**src/rtl/booth_pkg.sv**
```systemverilog
// Shared types and constants for the radix-2 Booth multiplier.
package booth_pkg;

  localparam int unsigned N_DEF = 4;

  typedef enum logic [1:0] {IDLE, CALC, SHIFT, DONE} state_t;

  // {Q[0], Q_1} pairs that call for an add or a subtract of M
  localparam logic [1:0] BOOTH_ADD = 2'b01;
  localparam logic [1:0] BOOTH_SUB = 2'b10;

endpackage

```
**src/rtl/booth_alu.sv**
```systemverilog
// Combinational Booth step: add/sub of M into ACC and the 1-bit arithmetic shift of {ACC,Q,Q_1}.
module booth_alu
  import booth_pkg::*;
#(
  parameter int unsigned N = N_DEF
) (
  input  logic [N:0]   acc_i,
  input  logic [N:0]   m_i,
  input  logic [N-1:0] q_i,
  input  logic         q1_i,
  output logic [N:0]   acc_calc_o,
  output logic [N:0]   acc_shift_o,
  output logic [N-1:0] q_shift_o,
  output logic         q1_shift_o
);

  always_comb begin
    acc_calc_o = acc_i;
    unique case ({q_i[0], q1_i})
      BOOTH_ADD: acc_calc_o = acc_i + m_i;
      BOOTH_SUB: acc_calc_o = acc_i - m_i;
      default:   acc_calc_o = acc_i;
    endcase
  end

  // ACC sign bit is replicated; Q[0] falls into Q_1
  assign {acc_shift_o, q_shift_o, q1_shift_o} = {acc_i[N], acc_i, q_i};

endmodule

```
**src/rtl/booth_control.sv**
```systemverilog
// Sequencer and registers for a radix-2 Booth signed multiplier: N calc/shift pairs, then
// the 2N-bit product is registered and done pulses for one cycle.
module booth_control
  import booth_pkg::*;
#(
  parameter int unsigned N = N_DEF
) (
  input  logic           clk,
  input  logic           rst,
  input  logic           valid,
  input  logic [N-1:0]   A,
  input  logic [N-1:0]   B,
  output logic [2*N-1:0] product,
  output logic           done,
  output logic           busy
);

  localparam int unsigned CntW = $clog2(N + 1);

  state_t         state_q, state_d;
  logic [N:0]     m_q, m_d;
  logic [N:0]     acc_q, acc_d;
  logic [N-1:0]   q_q, q_d;
  logic           q1_q, q1_d;
  logic [CntW-1:0] cnt_q, cnt_d;
  logic [2*N-1:0] product_q, product_d;
  logic           done_q, done_d;

  logic [N:0]     acc_calc, acc_shift;
  logic [N-1:0]   q_shift;
  logic           q1_shift;

  booth_alu #(
    .N(N)
  ) u_alu (
    .acc_i      (acc_q),
    .m_i        (m_q),
    .q_i        (q_q),
    .q1_i       (q1_q),
    .acc_calc_o (acc_calc),
    .acc_shift_o(acc_shift),
    .q_shift_o  (q_shift),
    .q1_shift_o (q1_shift)
  );

  always_ff @(posedge clk or negedge rst) begin
    if (!rst) begin
      state_q   <= IDLE;
      m_q       <= '0;
      acc_q     <= '0;
      q_q       <= '0;
      q1_q      <= 1'b0;
      cnt_q     <= '0;
      product_q <= '0;
      done_q    <= 1'b0;
    end else begin
      state_q   <= state_d;
      m_q       <= m_d;
      acc_q     <= acc_d;
      q_q       <= q_d;
      q1_q      <= q1_d;
      cnt_q     <= cnt_d;
      product_q <= product_d;
      done_q    <= done_d;
    end
  end

  always_comb begin
    state_d   = state_q;
    m_d       = m_q;
    acc_d     = acc_q;
    q_d       = q_q;
    q1_d      = q1_q;
    cnt_d     = cnt_q;
    product_d = product_q;
    done_d    = 1'b0;
    unique case (state_q)
      IDLE: begin
        if (valid) begin
          m_d     = {A[N-1], A};
          q_d     = B;
          acc_d   = '0;
          q1_d    = 1'b0;
          cnt_d   = CntW'(N);
          state_d = CALC;
        end
      end
      CALC: begin
        acc_d   = acc_calc;
        state_d = SHIFT;
      end
      SHIFT: begin
        acc_d = acc_shift;
        q_d   = q_shift;
        q1_d  = q1_shift;
        cnt_d = cnt_q - CntW'(1);
        if (cnt_q == CntW'(1)) begin
          // Load the result on entry to DONE so product and done change together
          product_d = {acc_shift[N-1:0], q_shift};
          done_d    = 1'b1;
          state_d   = DONE;
        end else begin
          state_d = CALC;
        end
      end
      DONE: state_d = IDLE;
      default: state_d = IDLE;
    endcase
  end

  assign product = product_q;
  assign done    = done_q;
  assign busy    = (state_q != IDLE);

endmodule

```
**config.mk**
```make
export PLATFORM = ihp-sg13g2
export DESIGN_NAME = booth_control
export DESIGN_NICKNAME = d
export VERILOG_FILES = /design/src/rtl/booth_pkg.sv /design/src/rtl/booth_alu.sv /design/src/rtl/booth_control.sv
export SDC_FILE = /design/constraint.sdc
export NUM_CORES = 1
export LEC_CHECK = 0
export BUFFER_PORTS_ARGS = -buffer_cell sg13g2_buf_4
export CAP_MARGIN = 30
export CORE_MARGIN = 35
export CORE_UTILIZATION = 50
export CTS_CLUSTER_SIZE = 4
export DETAILED_ROUTE_END_ITERATION = 12
export PLACE_DENSITY_LB_ADDON = 0.15
export SLEW_MARGIN = 20
export SYNTH_ARGS = -nofsm -noshare
export SYNTH_HDL_FRONTEND = slang
export SYNTH_HIERARCHICAL = 1
export SYNTH_SLANG_ARGS = --single-unit
```
**constraint.sdc**
```tcl
create_clock -name clk -period 1.3 [get_ports clk]
set_input_delay 0.26 -clock clk [delete_from_list [all_inputs] [get_ports clk]]
set_output_delay 0.26 -clock clk [all_outputs]
set_load 0.03 [all_outputs]
```
Word-level counts from Yosys, hierarchy flattened
Index checks and enable logic that the tools add are counted.

operators by class
  $add $sub $neg = 3
  eq/ne operators = 8
  mux-type cells = 14
  reduce and logical (&&, ||, !) cells = 10
  bitwise gates (word level) = 1

operators by type and width
  cell                   count
  $pmux W5 S3            1
  $pmux W5 S2            1
  $pmux W2 S4            1
  $pmux W4 S2            1
  $eq A2 B2 Y1 const B   3
  $pmux W3 S2            1
  $reduce_and A2 Y1      3
  $reduce_bool A2 Y1     3
  $add A5 B5 Y5          1
  $mux W5                1
  $sub A5 B5 Y5          1
  $eq A2 B1 Y1 const B   2
  $mux W2                2
  $mux W4                1
  $reduce_and A4 Y1      1
  $eq A3 B1 Y1 const B   1
  $mux W1                3
  $mux W3                1
  $ne A3 B1 Y1 const B   1
  $reduce_and A3 Y1      1
  $reduce_bool A3 Y1     1
  $sub A3 B1 Y3 const B  1
  $logic_not A2 Y1       1
  $ne A2 B2 Y1 const B   1
  2 further kinds        2

word-level totals
  bits in registers = 28

Longest topological paths before layout
Gate-level depths: netlist of run 1.

  depth after elaboration = 3
  gate-level depth with buffers = 9

Hierarchy
The synthesis of run 1 kept the hierarchy.

by module, submodules not included
  module         area each (sq um)  times used  cells an instance
  booth_control  2206.0             1           104
  booth_alu      680.3              1           68

Worst setup path before layout of run 1
OpenSTA, ideal clock, no wires.

  path type = register to register
  start = register acc_q[0]
  end = register acc_q[4]
  path slack = -0.140 ns
  path buffers = 0
  arrival time = 1.311 ns
  data required time = 1.171 ns
  stages on the path, launching flop included = 10
  period minus slack after synthesis = 1.440 ns
  cells stage by stage = dfrbpq_1 -> nand2b_2 -> a22oi_1 -> a22oi_1 -> o21ai_1 -> nand2_2 -> mux2_1 -> or4_1 -> a221oi_1 -> a21oi_1

on the way
  cells in the longest elaborated chain, start to end = 3
  elaborated cells on any way between the ends = 4
  those cells by class = add/sub: 2; mux: 2

ends and longest elaborated chain
  item                                                   RTL line                          RTL
  start, declared                                        booth_control.sv:22               logic [N:0] acc_q, acc_d;
  start signal, assigned                                 booth_control.sv:50               acc_q <= '0;
  start signal, assigned                                 booth_control.sv:59               acc_q <= acc_d;
  $sub A5 B5 Y5 / $add A5 B5 Y5 (equally long branches)  booth_alu.sv:21, booth_alu.sv:20
  $pmux W5 S2 (*)                                        booth_alu.sv:19                   unique case ({q_i[0], q1_i})
  via acc_calc[4]                                        booth_control.sv:29               logic [N:0] acc_calc, acc_shift;
  $pmux W5 S3 (*)                                        booth_control.sv:77               unique case (state_q)

Mark *: on every way through the listed nets, which the timed path passes. The rest lies on a longest branch.
A chain may end at the register's enable or synchronous reset.

Final worst setup path of run 1
Ends and elaborated chain as after synthesis.

==> flow_summary.yaml, run 1 <==
floorplanning:
  die_h_um: 146
  ioPinCount: 21
  die_w_um: 146
  start_util: 0.530
  rows: 19
  core_area_sq_mm: 0.00545
  die-area_sq_mm: 0.0213
  tap_cells: 0
clocking:
  clkTransAtPathRegs_ps: 50
  clock_path_buffers: 2
  h-tree-depth: 2
  insertion_delay_ps: 200
  hold_buffers: 0
  cts_buffers: 5
  clock_sinks: 28
  cts_root_buffer: "buf_4"
  cts_tree: "done"
global_routing:
  grt_pass1_vias: 1317
  grt_use_total: 0.0340
  grt_pass1_wl_mm: 8.32
  grt_start_max_net_pins: 9
  grt-ovfl-total: 0
  antenna_found_initial: 0
critical_path:
  r2r-end: "acc_q[4]"
  crit_type: "reg2reg"
  r2r_cells: 9
  worst_setup_path_end_kind: "register"
  crit_buf_inv: 0
  timing.rr.start: "acc_q[0]"
  crit_top_cell: "a21oi_1"
  r2r_slack_ps: -140
  setup.worst_path.start: "acc_q[0]"
  crit_family: "compound AO/OA/AOI/OAI gates"
  worst-endpoint-required_ps: 1380
  cpMaxStageDelayCell: "dfrbpq_2"
  max_stage_delay_ps: 210
  cp-start-kind: "register"
  path_max_fanout: 5
  path_cells: "a21oi_1, a21o_1, a22oi_1, o21ai_1, nand2_2, and4_2, or4_1, a221oi_1, a21oi_1"
  critPathArrivalTime_ps: 1520
cells_and_area:
  antenna_cells: 0
  nFillCells: 279
  multi_input_area_sq_mm: 0.00135
  final_nets: 236
  drive_gt1_frac: 0.178
  final_util: 0.639
  regArea_sq_mm: 0.00138
  area_growth_pct: 20.5
  final_cell_count_no_fill: 225
synth:
  synth-seq-cells: 28
  syn-num-nets: 183
  mappedNetlistArea_sq_mm: 0.00289
  synth.yosys.seq_area_share: 0.475
  yosysWarnings: 4
  synthCells: 172
  synthFlopType: "dfrbpq_1"
  synth_cell_type_count: 30
  avgSynthCellArea_sq_um: 16.8
pwr:
  leakagePower_uw: 0.144
  power_density_mw_per_mm2: 1270
  power.total_uw: 4430
  ir_drop_mv: 10.4
outcome:
  violations: "negative setup slack"
  status: "finished, violations left"
sta:
  setup_viol: 2
  clock.fmax_mhz: 693
  drv_fanout: 0
  worst_slew_pin_slew_ps: 217
  rsz0062_at_grt: "yes"
  period_needed_ps: 1440
  fin_crit_sh: 1.11
  slew_viol_final: 0
  timing.max_slew.rel_slack: 0.913
  hold_violations: 0
  skew_ps: 11.6
  fin_ws_ps: -143
place:
  place_hpwl_mm: 4.39
  port_buffers: 20
  gp_congestion: 0.472
  dp.cells: 213
  dp_slack_ps: -145
route:
  post_drt_wl_per_cell_um: 24.1
  wl_metal3_mm: 2.35
  dr.first_iter.drc_count: 106
  viasPerCell: 6.01
  metal4_length_um: 126
  wirelength_metal2_mm: 2.95
  via_count: 1352
  routed_wl_mm: 5.43
  dr.pass1.iters: 4
  drc: 0
  antenna_left: 0
min_path:
  hold_class: "in2reg"
  holdPathStages: 2
  holdPathEnd: "m_q[3]"
  min_from: "A[3]"
job:
  max_cap_violations: 0
-- kinds of logic after synthesis --
group	Yosys count	synth area share
AOI/OAI and AO/OA	47	0.166
muxes	15	0.0943
DFF	28	0.475
and+or+nand+nor	47	0.155
buffers and inverters	26	0.0641
xor gates and xnor gates	9	0.0453
-- routing by layer --
layer | up-vias | global-route usage | part of all wire
Metal1 | 733 | - | -
Metal2 | 587 | 0.0843 | 0.54
Metal3 | 32 | 0.0548 | 0.43
Metal4 | 0 | 0 | 0.023
Metal5 | - | 0 | 0
-- state kept, by name, indices dropped and copies added (netlist names) --
register  flops
acc_q         5
cnt_q         3
done          1
m_q           4
product       8
q1_q          1
q_q           4
state_q       2
-- power breakdown --
group          total, uW  switching (uW)  internal (uW)
combinational       2150            1110           1040
sequential          1940             231           1710
clock                338             178            160
total               4430            1520           2910
-- synthesized netlist by cell type, types with 2 or more instances --
cell type	number	area share
a21oi_1	10	0.031
a221oi_1	5	0.025
a22oi_1	12	0.045
and2_1	2	0.0063
and3_1	2	0.0088
buf_1	11	0.028
buf_2	4	0.013
dfrbpq_1	28	0.48
inv_1	10	0.019
mux2_1	15	0.094
nand2_1	7	0.018
nand2b_1	8	0.025
nand2b_2	2	0.010
nand4_1	3	0.011
nor2_1	8	0.020
nor2b_1	3	0.0094
nor3_1	4	0.013
o21ai_1	19	0.060
xnor2_1	4	0.020
xor2_1	5	0.025
-- metrics by stage --
step	hold WS, ps	TNS (ps)	instance area [sq um]
3_3_place_gp	311	-123	3340
5_1_grt	242	-431	3480
3_5_place_dp	314	-216	3340
2_1_floorplan	296	-75.8	2900
6_report	256	-269	3480
4_1_cts	250	-220	3460
-- worst max-delay path by stage --
stage / cells past startpoint / slack, ps / end
after floorplan: 9 / -70 / acc_q[4]
after global placement: 9 / -70 / acc_q[4]
after detailed placement: 9 / -150 / acc_q[4]
after CTS: 9 / -130 / acc_q[4]
after global routing: 9 / -220 / acc_q[4]
final: 9 / -140 / acc_q[4]
-- timing repair --
item                       CTS  global route
setup endpoints to repair    2             3
setup buffers                4             1
resized for setup            3             2
pin swaps                    5             4
-- area by class of cell --
cell class | count | share of cell area
multi-input cells | 118 | 0.389
clock buffers | 7 | 0.0250
inverters | 10 | 0.0156
repair buffers | 62 | 0.174
flip-flops and latches | 28 | 0.396
-- cell usage in the layout (no fill, tap or decap), types with 2 or more instances in the layout --
master,n
nand2_1,7
o21ai_1,19
mux2_1,15
nand2b_1,8
nor2b_2,2
a22oi_1,12
xor2_1,5
and3_1,2
buf_1,42
xnor2_1,4
nand4_1,3
a221oi_1,5
and2_1,2
nor2b_1,2
nor2_1,8
a21oi_1,9
nor3_1,2
buf_4,26
inv_1,10
nand2b_2,2
dfrbpq_2,4
dfrbpq_1,24
nor3_2,2
Note: power is estimated with default switching activity, not from simulation.
==> inputs of run 2 (changes only) <==
--- a/config.mk
+++ b/config.mk
@@ -11,7 +11,9 @@
 export CORE_UTILIZATION = 50
 export CTS_CLUSTER_SIZE = 4
 export DETAILED_ROUTE_END_ITERATION = 12
+export GPL_ROUTABILITY_DRIVEN = 0
 export PLACE_DENSITY_LB_ADDON = 0.15
+export RECOVER_POWER = 100
 export SLEW_MARGIN = 20
 export SYNTH_ARGS = -nofsm -noshare
 export SYNTH_HDL_FRONTEND = slang
==> run 2 against run 1 <==
Against the previous run:
- the run still ends with negative setup slack unresolved
- final area is 2.6% lower
- final cell count stayed put
- first-iteration DRC count is 7.5% lower
- core utilization is 1.6 points lower
- die area stayed put
- clock skew hardly changed
- total power is 1.8% lower
- clock-buffer cell count stayed put
==> flow_summary.yaml, run 2 (synthesized netlist as in run 1, its figures left out) <==
global_routing:
  grt-ovfl-total: 0
  antenna_found_initial: 0
  grt_pass1_wl_mm: 8.32
  grt_use_total: 0.0340
  grt_start_max_net_pins: 9
  grt_pass1_vias: 1317
route:
  post_drt_wl_per_cell_um: 24.1
  via_count: 1359
  wirelength_metal2_mm: 2.93
  topRoutingLayerUsed: "Metal4"
  dr.first_iter.drc_count: 98
  routed_wl_mm: 5.42
  viasPerCell: 6.04
  metal4_length_um: 126
  dr.pass1.iters: 4
  wl_metal3_mm: 2.36
  drc: 0
  antenna_left: 0
cells_and_area:
  drive_gt1_frac: 0.120
  antenna_cells: 0
  final_util: 0.622
  nFillCells: 288
  final_common_cell: "buf_1"
  largest_reg_flops: 8
  area_growth_pct: 17.4
  final_nets: 236
  layout_common_cells: "55 x buf_1, 24 x dfrbpq_1, 19 x o21ai_1"
pwr:
  ir_drop_mv: 10.3
  power_density_mw_per_mm2: 1280
  leakagePower_uw: 0.147
  seqPwrFrac: 0.446
  switching_share: 0.348
  combinationalPowerShare: 0.477
  p_int_uw: 2840
  p_switching_uw: 1520
  p_clk_frac: 0.078
sta:
  fin_crit_sh: 1.11
  setup_viol: 2
  hold_violations: 0
  timing.max_slew.rel_slack: 0.913
  rsz0062_at_grt: "yes"
  period_needed_ps: 1440
  whs_ps: 256
  clock.fmax_mhz: 695
  slew_viol_final: 0
  worst_slew_pin_slew_ps: 217
  drv_fanout: 0
  fin_ws_ps: -139
  skew_ps: 11.6
floorplanning:
  die_w_um: 146
  tap_cells: 0
  core_area_sq_mm: 0.00545
  rows: 19
  die-area_sq_mm: 0.0213
  start_util: 0.530
  ioPinCount: 21
  die_h_um: 146
place:
  port_buffers: 20
  place_hpwl_mm: 4.39
clocking:
  clkTransAtPathRegs_ps: 50
  clock_sinks: 28
  cts_buffers: 5
  hold_buffers: 0
  cts_root_buffer: "buf_4"
  insertion_delay_ps: 200
  cts_tree: "done"
  clock_path_buffers: 2
  h-tree-depth: 2
outcome:
  status: "finished, violations left"
  violations: "negative setup slack"
critical_path:
  crit_type: "reg2reg"
  worst-endpoint-required_ps: 1380
  critPathArrivalTime_ps: 1510
  worst_setup_path_end_kind: "register"
  path_max_fanout: 5
  cp-start-kind: "register"
job:
  max_cap_violations: 0
min_path:
  hold_class: "in2reg"
==> run 2: through the flow <==
step	instances	setup WS [ps]	power [uW]	instance area [sq um]	TNS, ps
2_1_floorplan	172	-69.7	3370	2900	-75.8
3_3_place_gp	213	-74.1	3880	3340	-123
3_5_place_dp	213	-145	4020	3340	-216
4_1_cts	224	-126	4410	3460	-220
5_1_grt	225	-221	4620	3390	-451
6_report	225	-139	4350	3390	-259
==> run 2: timing repair <==
item,in CTS,in global routing
endpoints found under the setup margin,2,3
pin swaps,5,4
setup buffers,4,1
gates resized for setup,3,2
==> run 2: worst paths after layout <==
kind,from,to,slack (ps),cells past startpoint
hold reg to reg,product[3],product[3],320,1
max in group asynchronous,rst,cnt_q[0],620,2
min in group asynchronous,rst,acc_q[0],410,1
setup / recovery,acc_q[0],acc_q[4],-140,9
setup reg to reg,acc_q[0],acc_q[4],-140,9
hold / removal,A[3],m_q[3],260,2
==> run 2: power groups by stage <==
stage | logic [uW] | clock network, uW | registers (uW)
after CTS | 2120 | 348 | 1950
final | 2070 | 338 | 1940
after detailed placement | 2060 | 0 | 1960
after global placement | 1950 | 0 | 1930
after floorplan | 1370 | 0 | 2010
after global routing | 2270 | 368 | 1980
==> run 2: metal layers <==
metal,track usage,vias to the layer above
Metal1,-,732
Metal2,0.0843,595
Metal3,0.0548,32
Metal4,0,0
Metal5,0,-
==> run 2: cell type report <==
type,instances,area [sq um],share of cell area
flip-flops and latches,28,1380,0.407
inverters,10,54.4,0.0161
repair buffers,62,515,0.152
clock buffers,7,87.1,0.0257
multi-input cells,118,1350,0.399
==> run 2: worst max-delay path: stages, from the launching register on <==
cell and delay [ps]:
dfrbpq_2 210, a21oi_1 80, a21o_1 120, a22oi_1 100, o21ai_1 210, nand2_2 110
and4_2 100, or4_1 200, a221oi_1 140, a21oi_1 50
